==> config.mk <==
export PLATFORM = ihp-sg13g2
export DESIGN_NAME = gsim_mem_responder
export DESIGN_NICKNAME = d
export VERILOG_FILES = /design/src/rtl/gsim_mem_responder.sv
export SDC_FILE = /design/constraint.sdc
export NUM_CORES = 1
export LEC_CHECK = 0
export BUFFER_PORTS_ARGS = -buffer_cell sg13g2_buf_2
export CORE_UTILIZATION = 44
export DETAILED_ROUTE_END_ITERATION = 16
export PLACE_DENSITY = 0.85
export SYNTH_ARGS = -nofsm -noshare
export SYNTH_HDL_FRONTEND = slang
export SYNTH_SLANG_ARGS = --single-unit
==> constraint.sdc <==
create_clock -name i_clk -period 1.01 [get_ports i_clk]
set_input_delay 0.202 -clock i_clk [delete_from_list [all_inputs] [get_ports i_clk]]
set_output_delay 0.202 -clock i_clk [all_outputs]
set_load 0.02 [all_outputs]
==> src/rtl/gsim_mem_responder.sv <==
// GSIM matrix read-port responder: queues solver row requests, issues them to a
// single-port SRAM and returns rows in order. Optional GSIM_RRDY_THROTTLE_EN masks rrdy with an LFSR.
module gsim_mem_responder #(
  parameter int ADDR_W    = 10,
  parameter int DATA_W    = 256,
  parameter int SRAM_LAT  = 1,
  parameter int REQ_DEPTH = 4
) (
  input  logic              i_clk,
  input  logic              i_reset,
  input  logic              i_en,
  input  logic              i_mem_rreq,
  input  logic [ADDR_W-1:0] i_mem_addr,
  output logic              o_mem_rrdy,
  output logic [DATA_W-1:0] o_mem_dout,
  output logic              o_mem_dout_vld,
  input  logic              i_sram_busy,
  output logic              o_sram_cen,
  output logic [ADDR_W-1:0] o_sram_addr,
  input  logic [DATA_W-1:0] i_sram_q
);

  localparam int PTR_W = $clog2(REQ_DEPTH);

  logic [ADDR_W-1:0]   fifo [REQ_DEPTH];
  logic [PTR_W-1:0]    wr_ptr, rd_ptr;
  logic [PTR_W:0]      count;
  logic                full, empty, push, pop, rrdy_raw;
  logic [SRAM_LAT-1:0] vld_pipe;
  logic                tail;
  logic [DATA_W-1:0]   dout_q;
  logic                dout_vld_q;

  assign full     = (count == (PTR_W+1)'(REQ_DEPTH));
  assign empty    = (count == '0);
  // full/empty come from the count register only; no path from i_mem_rreq to rrdy
  assign rrdy_raw = i_en & ~full & ~i_reset;

`ifdef GSIM_RRDY_THROTTLE_EN
  logic [7:0] lfsr;

  always_ff @(posedge i_clk) begin
    if (i_reset)   lfsr <= 8'hA5;
    else if (i_en) lfsr <= {lfsr[6:0], lfsr[7] ^ lfsr[5] ^ lfsr[4] ^ lfsr[3]};
  end

  assign o_mem_rrdy = rrdy_raw & ~lfsr[0];
`else
  assign o_mem_rrdy = rrdy_raw;
`endif

  assign push        = i_mem_rreq & o_mem_rrdy;
  assign o_sram_cen  = i_en & ~empty & ~i_sram_busy;
  assign pop         = o_sram_cen;
  assign o_sram_addr = o_sram_cen ? fifo[rd_ptr] : '0;

  always_ff @(posedge i_clk) begin
    if (push) fifo[wr_ptr] <= i_mem_addr;
  end

  // Disabling the block flushes the queue every cycle
  always_ff @(posedge i_clk) begin
    if (i_reset || !i_en) begin
      wr_ptr <= '0;
      rd_ptr <= '0;
      count  <= '0;
    end else begin
      if (push) wr_ptr <= wr_ptr + 1'b1;
      if (pop)  rd_ptr <= rd_ptr + 1'b1;
      case ({push, pop})
        2'b10:   count <= count + 1'b1;
        2'b01:   count <= count - 1'b1;
        default: count <= count;
      endcase
    end
  end

  assign tail = vld_pipe[SRAM_LAT-1];

  always_ff @(posedge i_clk) begin
    if (i_reset || !i_en) begin
      vld_pipe   <= '0;
      dout_q     <= '0;
      dout_vld_q <= 1'b0;
    end else begin
      vld_pipe   <= (vld_pipe << 1) | SRAM_LAT'(o_sram_cen);
      dout_vld_q <= tail;
      dout_q     <= tail ? i_sram_q : '0;
    end
  end

  // A row registered just before i_en drops is discarded like any in-flight read
  assign o_mem_dout_vld = dout_vld_q & i_en;
  assign o_mem_dout     = o_mem_dout_vld ? dout_q : '0;

endmodule

Yosys cells after proc, flatten, opt, wreduce, memory -nomap -nowiden

Memory sizes are Yosys's and may differ from the RTL's. A register that Yosys moved wholly into a read port is not among the register bits.
Cells that the tools add are included.

Output and inout port bits: 269
Word-level logic and storage cells: 37
Flip-flop bits (word level): 265
Input port bits: 271
Memory bits (writable): 40
Memories: 1

Memory list:

| memory | words | bits a word | read ports | clocked after memory_dff | write ports | RTL line | text |
|---|---|---|---|---|---|---|---|
| fifo   | 4     | 10          | 1          | 1                        | 1           | 25       | `logic [ADDR_W-1:0] fifo [REQ_DEPTH];` |

Bitwise logic cells: 11
Multiplexer cells: 7
Reduce and logical (&&, ||, !) cells: 5
Equal/unequal tests: 3
Add/subtract/negate cells: 4

Operators with widths:

| operator                                          | number |
|---|---|
| 2-to-1 mux 256 bit                                | 1 |
| 2-to-1 mux 10 bit                                 | 1 |
| bitwise AND 1 bit                                 | 6 |
| case mux 3 bit (2 select lines)                   | 1 |
| inverter 1 bit                                    | 5 |
| adder 2 x 1 -> 2 bit (second input constant)      | 2 |
| 2-to-1 mux 2 bit                                  | 2 |
| adder 3 x 1 -> 3 bit (second input constant)      | 1 |
| == test 3 bit (second input constant)             | 1 |
| zero test 3 bit                                   | 1 |
| subtractor 3 x 1 -> 3 bit (second input constant) | 1 |
| == test 2 x 1 -> 1 bit (second input constant)    | 1 |
| == test 2 bit (second input constant)             | 1 |
| 2-to-1 mux 1 bit                                  | 2 |
| nonzero test 2 bit                                | 1 |
| OR reduction 2 bit                                | 1 |
| zero test 1 bit                                   | 1 |
| logical OR 1 bit                                  | 1 |

Logic depth before layout (Yosys ltp)

Gate-level depths: netlist of run 1.

Depth in word-level cells: 7
Gate-level depth with buffers: 8
Depth with buffers taken out: 5

Least setup slack after synthesis of run 1

No wires, ideal clock.

Path kind: in2out
From: in i_sram_busy
To: out o_sram_addr[0]
Setup slack: -0.094 ns
Arrival: 0.902 ns
Stages on the path: 5
Path through: nand2b_1 -> buf_1 -> nor2_1 -> buf_1 -> and2_1

Word-level cells in the longest chain between the ends: 3

Ends and longest elaborated chain:

| element            | RTL line | text |
|---|---|---|
| start: declaration | 17       | `input logic i_sram_busy,` |
| inverter 1 bit     | 53       | `assign o_sram_cen = i_en & ~empty & ~i_sram_busy;` |
| bitwise AND 1 bit  | 53       |  |
| net o_sram_cen     | 18       | `output logic o_sram_cen,` |
| 2-to-1 mux 10 bit  | 55       | `assign o_sram_addr = o_sram_cen ? fifo[rd_ptr] : '0;` |
| end: declaration   | 19       | `output logic [ADDR_W-1:0] o_sram_addr,` |

The timed path passes the listed nets, and every way through them passes these cells.

Final worst setup path of run 1

From: reg dout_vld_q
To: out o_mem_dout[9]

Word-level cells in the longest chain between the ends: 2

Ends and longest elaborated chain:

| element                  | RTL line | text |
|---|---|---|
| start: declaration       | 32       | `logic dout_vld_q;` |
| start signal: assignment | 87       | `dout_vld_q <= tail;` |
| bitwise AND 1 bit        | 93       | `assign o_mem_dout_vld = dout_vld_q & i_en;` |
| 2-to-1 mux 256 bit       | 94       | `assign o_mem_dout = o_mem_dout_vld ? dout_q : '0;` |
| end: declaration         | 15       | `output logic [DATA_W-1:0] o_mem_dout,` |

Every way passes these cells.

==> results of run 1 <==
stage by stage:
stage          total power (uW)  area [sq um]  worst slack [ps]  instances  setup TNS, ps
5_1_grt                   28300         37900              -422       2013        -103040
3_3_place_gp              17500         30400              -201       1935         -67750
6_report                  27800         37900              -343       2013         -78820
4_1_cts                   27600         36300              -347       2001         -82240
2_1_floorplan             17100         24300             -64.8       1311          -1820
3_5_place_dp              17600         30400              -486       1938        -102400
sequential cells by signal, summed over array words and instances (netlist names), named ones only:
| register | flops |
|---|---|
| wr_ptr | 2 |
| dout_vld_q | 1 |
| dout_q | 256 |
| tail | 1 |
| fifo | 40 |
| count | 3 |
| rd_ptr | 2 |
cells by family (layout without fill, tap and decap cells):
family / after synthesis / after routing / share of synthesized area [%]
other cells: 1 / 307 / 0.0330
buf+inv: 79 / 781 / 3.01
simple gates: 556 / 556 / 23.0
flops: 307 / 307 / 68.3
compound gates: 9 / 9 / 0.412
mux: 51 / 51 / 5.11
xor+xnor: 2 / 2 / 0.132
power breakdown:
group          internal, uW  switching [uW]  total, uW
Sequential            16700            62.6      16700
Clock                  6540            3660      10200
Combinational           469             418        888
Total                 23700            4140      27800
synth_stat cells:
cell type / n / area (sq um)
inv_1: 6 / 32.7
a21o_1: 1 / 12.7
nor4_1: 1 / 10.9
and3_1: 1 / 12.7
buf_2: 29 / 263
mux4_1: 10 / 381
and2_1: 524 / 4750
nor2_1: 8 / 58.1
nor3_1: 7 / 63.5
nand2_1: 2 / 14.5
mux2_1: 41 / 744
nor4_2: 1 / 21.8
nand2b_1: 4 / 36.3
or4_1: 1 / 14.5
tiehi: 1 / 7.26
xnor2_1: 2 / 29.0
a221oi_1: 1 / 14.5
buf_4: 6 / 87.1
or3_1: 1 / 12.7
dfrbpq_1: 307 / 15000
a21oi_1: 4 / 36.3
nand4_1: 2 / 21.8
nand3_1: 2 / 18.1
nand3b_1: 1 / 12.7
o21ai_1: 3 / 27.2
inv_4: 1 / 10.9
buf_1: 37 / 269
nor2b_1: 1 / 9.07
metal layers:
metal	up-vias	wire length (microns)	GRT usage (%)
Metal1	5113	-	-
Metal2	5336	42700	35.3
Metal3	531	27300	17.2
Metal4	8	4550	0.834
Metal5	-	38	0
worst min-delay path by stage:
stage / startpoint / to / cells after the start
after global routing: i_sram_q[102] / dout_q[102]$_SDFF_PP0_ / 2
after detailed placement: rd_ptr[1]$_SDFFE_PP0P_ / flop / 2
after floorplan: i_reset / tail$_SDFF_PP0_ / 1
final: i_sram_q[90] / dout_q[90]$_SDFF_PP0_ / 2
after global placement: fifo[0][8]$_DFFE_PP_ / fifo[0][8]$_DFFE_PP_ / 1
after CTS: i_sram_q[26] / dout_q[26]$_SDFF_PP0_ / 2
final cells by class:
cell class	count	area, sq um	share of cell area, %
Sequential cell	307	15000	39.7
Timing Repair Buffer	724	12000	31.6
Multi-Input combinational cell	618	6490	17.1
Tie cell	307	2230	5.88
Clock buffer	50	2070	5.47
Inverter	7	43.5	0.115
cells in the final DEF (no fill, tap or decap):
master / instances
tiehi: 307
nor2_1: 5
nor2b_1: 1
nand2b_1: 4
a221oi_1: 1
nand3b_1: 1
dfrbpq_1: 302
or4_1: 1
nor4_1: 1
o21ai_1: 3
and2_1: 437
mux2_1: 41
nor3_1: 5
nor3_2: 2
buf_16: 72
xnor2_1: 2
dlygate4sd3_1: 1
and3_1: 1
nor2_2: 3
buf_1: 48
inv_4: 1
a21oi_1: 4
nand4_1: 2
a21o_2: 1
nor4_2: 1
buf_4: 10
mux4_1: 10
dfrbpq_2: 5
inv_1: 6
nand3_1: 2
and2_2: 87
nand2_1: 2
buf_2: 337
buf_8: 306
or3_1: 1
timing repair:
| action | 4_1_cts | 5_1_grt |
|---|---|---|
| hold buffers | 0 | 1 |
| endpoints found under the hold margin | 0 | 1 |
| setup endpoints to repair | 371 | 354 |
| setup buffers | 13 | 18 |
| gates cloned | 0 | 0 |
| gates resized for setup | 329 | 192 |
| pin swaps | 154 | 43 |
==> results by group, run 1 <==
Outcome
  • Status: finished, violations left
  • Failing checks: negative setup slack

Clock network
  • CTS tree: done
  • Skew-Pair Late Insertion Delay: 310 ps
  • CTS Buffer Depth: 3
  • Num CTS Buffers: 48
  • # clock sinks: 307
  • H-tree Lvls: 3
  • Clock slew at reported path FFs: 30 ps
  • Root Driver: buf_8

STA
  • Final hold slack: 42.4 ps
  • Skew final: 9.01 ps
  • RSZ-0062 raised after global routing: true
  • Final Hold Violating Endpoints: 0
  • FMAX: roughly 0.74 GHz
  • Measured slew at the worst slew-check pin: 194 ps
  • Minimum clock period: 1350 ps
  • PnR worst setup slack: -343 ps
  • Final cycle utilization of the critical path: 134%
  • Slew Limit Fails: 0
  • Final Setup Violations: just over 300
  • Slew HR: 92.3%
  • Max-fanout violation count: 0

Worst setup path
  • CP Cell Sequence: and2_2 > buf_8 > buf_16 > buf_8 > buf_8 > and2_1 > buf_8
  • Crit-path max cell delay: 170 ps
  • R2R setup slack: -190 ps
  • Reg2Reg Depth: 7
  • Critical path endpoint category: output port
  • Worst path top cell family by delay: buffers and inverters
  • Slowest CP cell: dfrbpq_1
  • WS Path Type: reg -> out
  • Req. time, crit path: 810 ps
  • Arrival @ worst endpoint: 1150 ps
  • WP buf/inv: 5
  • Startpoint Class: flop
  • Cell repeated most along the worst path: buf_8
  • Reg2reg end: fifo[0][5]$_DFFE_PP_
  • R2r startpoint: count[0]$_SDFFE_PP0P_
  • Peak fanout along the critical path: 8
  • Worst Setup EP: o_mem_dout[9]
  • Crit path from: dout_vld_q$_SDFF_PP0_
  • Critical path depth: 7

Synthesis
  • Sequential-to-total area share from yosys stat: 68.3%
  • Yosys warnings: 1
  • Synthesized cell area: roughly 22000 sq um
  • Cells after Synth: 1005
  • Cell variety after synth: 28
  • Post-Synthesis Mean Instance Area: 21.9 sq um
  • #FFs+latches synth: 307

Power and ir drop
  • Pwr per Cell Area: around 730 nW/um^2
  • Leak: 1.23 uW
  • Worst VDD drop: around 8.7 mV

Layout
  • Fraction of layout cells with a size suffix above 1: 41.0%
  • Fillers: approximately 1.5k
  • Synth-to-layout area growth: 72.0%
  • Layout net count: 2284
  • Ant diodes: 0
  • Post-Route Utilization: between 70% and 80%

Hold path
  • Hold Crit Class: in -> reg

Floorplan
  • Initial core utilization: between 40 and 50%
  • # rows: 58
  • Die Wd: 259 microns
  • Core area: roughly 49000 sq um
  • Die H: around 260 microns
  • Full die area: 66900 sq um
  • TAP cells: 0
  • I/O pin cnt: 540

Global routing
  • Vias in the first global route: 10.6k
  • Overflow after GRT: 0
  • Antenna violations before repair: 0
  • Global-route wire length before repair: approximately 94000 microns
  • Largest net degree at the start of global routing: 9
  • GR Util All Layers: 12.8%

Detailed routing
  • Drt first pass iters: 5
  • Drt total wl: 74500 microns
  • DR iter-0 viols: 805
  • Post-route ant nets: 0
  • Routed wire per std cell: 37.0 microns
  • Residual DRC: 0
  • Via count: 11.0k
  • Vias/cell: roughly 5.5

Placement
  • HPWL after DPL: 46900 microns
  • GP Congestion: 0.608
  • Port Buffers: 539

Run
  • Max capacitance violation total: 0
Power figures use the tool's default switching activity.
==> run 2, diff against run 1 <==
CORE_UTILIZATION = 45   (was 44)
CTS_BUF_LIST = sg13g2_buf_2   (was unset)
HOLD_SLACK_MARGIN = 0.15   (was unset)
PLACE_DENSITY = 0.86   (was 0.85)
==> results by group, run 2 (synthesis gave the netlist of run 1 again) <==
STA
  • Final cycle utilization of the critical path: 155% (+21 points)
  • PnR worst setup slack: -552 ps (-209 ps)
  • RSZ-0062 raised after global routing: true
  • Max-fanout violation count: 1 (+1)
  • Measured slew at the worst slew-check pin: 214 ps (+20.0 ps)
  • Skew final: 58.6 ps (+49.5 ps)
  • Minimum clock period: 1560 ps (+209 ps)
  • FMAX: 0.640 GHz (-13%)
  • Slew HR: 91.5% (-0.80 points)
  • Final hold slack: 186 ps (+143 ps)
  • Final Hold Violating Endpoints: 0 (unchanged)
  • Final Setup Violations: 433 (+40%)
  • Slew Limit Fails: 0 (unchanged)

Detailed routing
  • Drt total wl: 97900 microns (+31%)
  • Via count: 14.1k (+28%)
  • Routed wire per std cell: 41.0 microns (+11%)
  • Metal4 routed wirelength: 11500 microns (+150%)
  • DR iter-0 viols: 1570 (+95%)
  • Metal2 WL: 50300 microns (+18%)
  • Max Used Layer: Metal5
  • Vias/cell: 5.88 (+7.7%)
  • WL Metal3: 35500 microns (+30%)
  • Drt first pass iters: 5 (unchanged)
  • Residual DRC: 0 (unchanged)
  • Post-route ant nets: 0 (unchanged)

Floorplan
  • Die H: 256 microns (-0.97%)
  • Die Wd: 256 microns (-0.97%)
  • Core area: 48400 sq um (-1.1%)
  • TAP cells: 0 (unchanged)
  • I/O pin cnt: 540 (unchanged)
  • # rows: 58 (unchanged)
  • Full die area: 65600 sq um (-1.9%)
  • Initial core utilization: 45.5% (+0.49 points)

Layout
  • Area of the multi-input gates: 6500 sq um (about the same)
  • Most common library cell in the layout ignoring fill and taps: buf_2
  • Synth-to-layout area growth: 84.3%
  • Reg area: 15000 sq um (about the same)
  • Largest reg by FF count: dout_q
  • Max reg flops: 256 (unchanged)
  • Post-layout instance area: 40600 sq um (+7.2%)
  • Top flop regs: dout_q x256, fifo x40, count x3
  • Post-Route Utilization: 83.8% (+6.5 points)
  • Fillers: 1259 (-17%)
  • Ant diodes: 0 (unchanged)
  • Layout net count: 2619 (+15%)
  • Fraction of layout cells with a size suffix above 1: 36.1% (-4.9 points)
  • Most frequent cells in the layout: buf_2, and2_1, dlygate4sd3_1, tiehi, dfrbpq_1

Placement
  • GP Congestion: 0.601 (-1.2%)
  • Port Buffers: 539 (unchanged)
  • HPWL after DPL: 46500 microns (-0.82%)
  • Placed cell area: 30300 sq um (-0.32%)

Outcome
  • Status: finished, violations left
  • Failing checks: max-fanout violations, negative setup slack

Global routing
  • Largest net degree at the start of global routing: 17 (+8)
  • Antenna violations before repair: 0 (unchanged)
  • Vias in the first global route: 12.5k (+18%)
  • GR Util All Layers: 16.2% (+3.4 points)
  • Overflow after GRT: 0 (unchanged)
  • Global-route wire length before repair: 116000 microns (+23%)

Worst setup path
  • Critical path endpoint category: output port
  • Arrival @ worst endpoint: 1360 ps (+210 ps)
  • Peak fanout along the critical path: 8 (unchanged)
  • WS Path Type: reg -> out
  • Startpoint Class: flop
  • Req. time, crit path: 810 ps (about the same)

Clock network
  • CTS tree: done
  • Root Driver: buf_2
  • Num CTS Buffers: 88 (+83%)
  • H-tree Lvls: 4 (+1)
  • # clock sinks: 307 (unchanged)
  • CTS Buffer Depth: 3 (unchanged)
  • Clock slew at reported path FFs: 100 ps (+70 ps)
  • Skew-Pair Late Insertion Delay: 550 ps (+240 ps)

Power and ir drop
  • Worst VDD drop: 11.6 mV (+32%)
  • Clock power frac: 24.2% (-13 points)
  • Pwr per Cell Area: 595 nW/um^2 (-19%)
  • Sequential power share: 68.4% (+8.3 points)
  • Switching power share of the total: 19.0% (+4.1 points)
  • Total Power: 24100 uW (-13%)
  • Leak: 1.06 uW (-14%)
  • Pint: 19600 uW (-17%)
  • Psw: 4590 uW (+11%)
  • Logic pwr share: 7.3% (+4.1 points)

Hold path
  • Hold Crit Class: in -> reg

Run
  • Max capacitance violation total: 0 (unchanged)
-- run 2: power groups by stage --
| stage | clock (uW) | sequential, uW | combinational, uW |
|---|---|---|---|
| floorplan | 0 | 16800 | 312 |
| global placement | 0 | 16800 | 708 |
| detailed placement | 0 | 16800 | 722 |
| CTS | 5100 | 16600 | 1410 |
| global route | 6210 | 16500 | 1850 |
| finish | 5850 | 16500 | 1770 |
-- run 2: final timing paths --
check,startpoint,end,slack (ps),cells past startpoint
worst min-delay path,i_sram_q[39],dout_q[39]$_SDFF_PP0_,190,3
worst max-delay path,dout_vld_q$_SDFF_PP0_,o_mem_dout[248],-550,6
worst max register to register,count[0]$_SDFFE_PP0P_,fifo[0][0]$_DFFE_PP_,-180,8
worst min register to register,fifo[1][3]$_DFFE_PP_,fifo[1][3]$_DFFE_PP_,320,1
-- run 2: final cells by class --
cell class	count	share of cell area (%)
sequential	307	37.1
tie	307	5.49
multi-input combinational	618	16.0
clock inverter	35	0.496
clock buffer	97	2.17
timing repair buffer	1019	38.7
inverter	7	0.107
-- run 2: metrics by stage --
stage                     setup TNS [ps]  setup slack (ps)  instances
final                            -136220              -552       2390
after global routing             -176480              -707       2390
after CTS                        -153680              -583       2328
after detailed placement          -93420              -412       1922
after global placement            -87340              -257       1920
after floorplan                    -1820             -64.8       1311
-- run 2: metal layers --
metal	GRT usage, %	vias up
Metal5	0.0371	-
Metal4	2.19	48
Metal3	20.4	1182
Metal2	45.1	7023
Metal1	-	5801
-- run 2: worst max-delay path, stage by stage (launching register included) --
cell and delay [ps]:
dfrbpq_1 190, and2_2 140, buf_8 120, buf_16 90
buf_2 110, and2_1 130, buf_2 110
-- run 2: what timing repair did --
| item | in CTS | in global routing |
|---|---|---|
| gates resized for setup | 195 | 238 |
| endpoints found under the setup margin | 321 | 552 |
| setup buffers | 4 | 20 |
| hold endpoints to repair | 306 | 45 |
| hold buffers | 270 | 45 |
| pin swaps | 67 | 37 |
==> run 3, diff against run 2 <==
CELL_PAD_IN_SITES_DETAIL_PLACEMENT = 2   (was unset)
CELL_PAD_IN_SITES_GLOBAL_PLACEMENT = 2   (was unset)
CORE_UTILIZATION = 30   (was 45)
==> results by group, run 3 (synthesis gave the netlist of run 1 again) <==
Worst setup path
  • WS Path Type: reg -> out
  • Reg2Reg Depth: 7 (-1)
  • Slowest CP cell: dfrbpq_1
  • CP Cell Sequence: and2_2 > buf_16 > buf_16 > buf_16 > buf_16 > and2_1 > buf_8
  • Arrival @ worst endpoint: 1530 ps (+170 ps)
  • Critical path endpoint category: output port
  • R2R setup slack: -240 ps (-60 ps)
  • WP buf/inv: 5 (+1)
  • Peak fanout along the critical path: 8 (unchanged)
  • Cell repeated most along the worst path: buf_16
  • Worst path top cell family by delay: buffers and inverters
  • R2r startpoint: count[1]$_SDFFE_PP0P_
  • Reg2reg end: fifo[0][8]$_DFFE_PP_
  • Req. time, crit path: 810 ps (about the same)
  • Startpoint Class: flop
  • Crit-path max cell delay: 200 ps (about the same)

STA
  • RSZ-0062 raised after global routing: true
  • Final cycle utilization of the critical path: 171% (+16 points)
  • Skew final: 53.8 ps (-4.80 ps)
  • Minimum clock period: 1730 ps (+166 ps)
  • Final Hold Violating Endpoints: 0 (unchanged)
  • Slew Limit Fails: 0 (unchanged)
  • Final Setup Violations: 362 (-16%)
  • Sum of negative setup slack: -181230 ps (-45010 ps)
  • Measured slew at the worst slew-check pin: 286 ps (+71.6 ps)
  • Max-fanout violation count: 1 (unchanged)
  • FMAX: 0.579 GHz (-9.6%)
  • PnR worst setup slack: -718 ps (-166 ps)
  • Slew HR: 88.6% (-2.9 points)
  • Final hold slack: 101 ps (-85.1 ps)

Layout
  • Fillers: 3947 (+210%)
  • Most common library cell in the layout ignoring fill and taps: dlygate4sd3_1
  • Max reg flops: 256 (unchanged)
  • Reg area: 15000 sq um (about the same)
  • Post-layout instance area: 44800 sq um (+10%)
  • Most frequent cells in the layout: dlygate4sd3_1, buf_2, and2_1, tiehi, dfrbpq_1
  • Largest reg by FF count: dout_q
  • Synth-to-layout area growth: 103%
  • Layout net count: 2810 (+7.3%)
  • Top flop regs: dout_q x256, fifo x40, count x3
  • Area of the multi-input gates: 6580 sq um (+1.3%)
  • Fraction of layout cells with a size suffix above 1: 35.1% (-0.99 points)

Global routing
  • Global-route wire length before repair: 142000 microns (+22%)
  • Vias in the first global route: 13.8k (+10%)
  • Overflow after GRT: 0 (unchanged)
  • GR Util All Layers: 14.3% (-2.0 points)
  • Antenna violations before repair: 3 (+3)
  • Largest net degree at the start of global routing: 17 (unchanged)

Hold path
  • Hold Path Depth: 4 (+1)
  • Worst Hold End: wr_ptr[1]$_SDFFE_PP0P_
  • HP Start: i_en
  • Hold Crit Class: in -> reg

Detailed routing
  • Post-route ant nets: 0 (unchanged)
  • Metal2 WL: 78500 microns (+56%)
  • WL Metal3: 53400 microns (+50%)
  • Routed wire per std cell: 56.4 microns (+38%)
  • Drt total wl: 146000 microns (+49%)
  • Drt first pass iters: 5 (unchanged)
  • Via count: 15.6k (+11%)
  • Metal4 routed wirelength: 14300 microns (+24%)
  • Residual DRC: 0 (unchanged)
  • Vias/cell: 6.02 (+2.4%)
  • DR iter-0 viols: 1775 (+13%)

Floorplan
  • Die Wd: 306 microns (+19%)
  • Full die area: 93600 sq um (+43%)
  • Core area: 72500 sq um (+50%)
  • Die H: 306 microns (+19%)
  • Initial core utilization: 30.4% (-15 points)
  • TAP cells: 0 (unchanged)
  • I/O pin cnt: 540 (unchanged)
  • # rows: 71 (+22%)

Power and ir drop
  • Leak: 2.25 uW (+110%)
  • Sequential power share: 64.2% (-4.2 points)
  • Pint: 19900 uW (+2.0%)
  • Total Power: 25700 uW (+6.3%)
  • Pwr per Cell Area: 573 nW/um^2 (-3.7%)
  • Clock power frac: 26.2% (+2.0 points)
  • Psw: 5720 uW (+25%)
  • Logic pwr share: 9.6% (+2.3 points)
  • Worst VDD drop: 15.1 mV (+30%)
  • Switching power share of the total: 22.3% (+3.3 points)

Placement
  • HPWL after DPL: 55400 microns (+19%)
  • Port Buffers: 539 (unchanged)
  • GP Congestion: 0.559 (-7.0%)
  • Placed cell area: 30300 sq um (about the same)
  • Place WS: -357 ps (+55.5 ps)

Clock network
  • H-tree Lvls: 4 (unchanged)
  • CTS Buffer Depth: 3 (unchanged)
  • # clock sinks: 307 (unchanged)
  • Skew-Pair Late Insertion Delay: 610 ps (+60 ps)
  • Num CTS Buffers: 91 (+3.4%)
  • Root Driver: buf_2
  • CTS tree: done
  • Clock slew at reported path FFs: 90 ps (about the same)

Outcome
  • Status: finished, violations left
  • Failing checks: max-fanout violations, negative setup slack

Run
  • Max capacitance violation total: 0 (unchanged)
run 3: cell count changes in the layout (fill, tap and decap cells not counted), sizes merged:
| cell | previous run | this run |
|---|---|---|
| dlygate4sd3 | 314 | 509 |
| inv | 42 | 47 |
| buf | 801 | 795 |
| dlygate4sd2 | 1 | 0 |
| antennanp | 0 | 9 |
run 3: how the worst max path moves through the flow:
| stage | from | end | slack [ps] | depth (start not counted) |
|---|---|---|---|---|
| after floorplan | i_reset | fifo[0][0]$_DFFE_PP_ | -60 | 7 |
| after CTS | dout_vld_q$_SDFF_PP0_ | o_mem_dout[163] | -690 | 6 |
| after detailed placement | i_en | o_mem_dout[196] | -360 | 8 |
| after global routing | dout_vld_q$_SDFF_PP0_ | o_mem_dout[0] | -880 | 6 |
| after global placement | i_reset | dout_q[253]$_SDFF_PP0_ | -220 | 7 |
| final | dout_vld_q$_SDFF_PP0_ | o_mem_dout[168] | -720 | 7 |
run 3: cell type report:
| type | instances | area share (%) |
|---|---|---|
| flip-flops and latches | 307 | 33.6 |
| diodes | 9 | 0.109 |
| repair buffers | 1207 | 44.0 |
| inverters | 7 | 0.101 |
| clock inverters | 40 | 0.502 |
| clock buffers | 97 | 1.97 |
| tie cells | 307 | 4.98 |
| multi-input cells | 618 | 14.7 |
run 3: per-stage QoR:
step	std cells	utilization, %
floorplan	1311	-
global placement	1920	41.7
detailed placement	1922	41.7
CTS	2427	52.8
global route	2592	61.7
finish	2592	61.7
run 3: metal layers:
layer	vias up	share of wire [%]	global-route usage, %
Metal3	1017	37	17.1
Metal4	12	9.8	1.85
Metal1	6184	-	-
Metal5	-	0.048	0
Metal2	8392	54	40.7
run 3: worst register-to-register path: stages, from the launching register on:
cell	delay, ps
dfrbpq_1	200
buf_1	80
nor2_2	40
a21o_2	170
buf_8	90
nor4_2	210
buf_2	170
mux2_1	200
run 3: what timing repair did:
action                                  CTS  global route
pin swaps                                12            64
endpoints found under the setup margin  452           542
setup buffers                             3            17
hold endpoints to repair                306           162
hold buffers                            365           144
gates resized for setup                 101           486
cloned                                    0             0
run 3: power by group through the flow:
stage	Sequential [uW]	Clock [uW]	Combinational, uW
6_report	16500	6730	2470
5_1_grt	16500	7060	2540
4_1_cts	16600	5290	1650
3_5_place_dp	16800	0	730
3_3_place_gp	16800	0	703
2_1_floorplan	16800	0	312
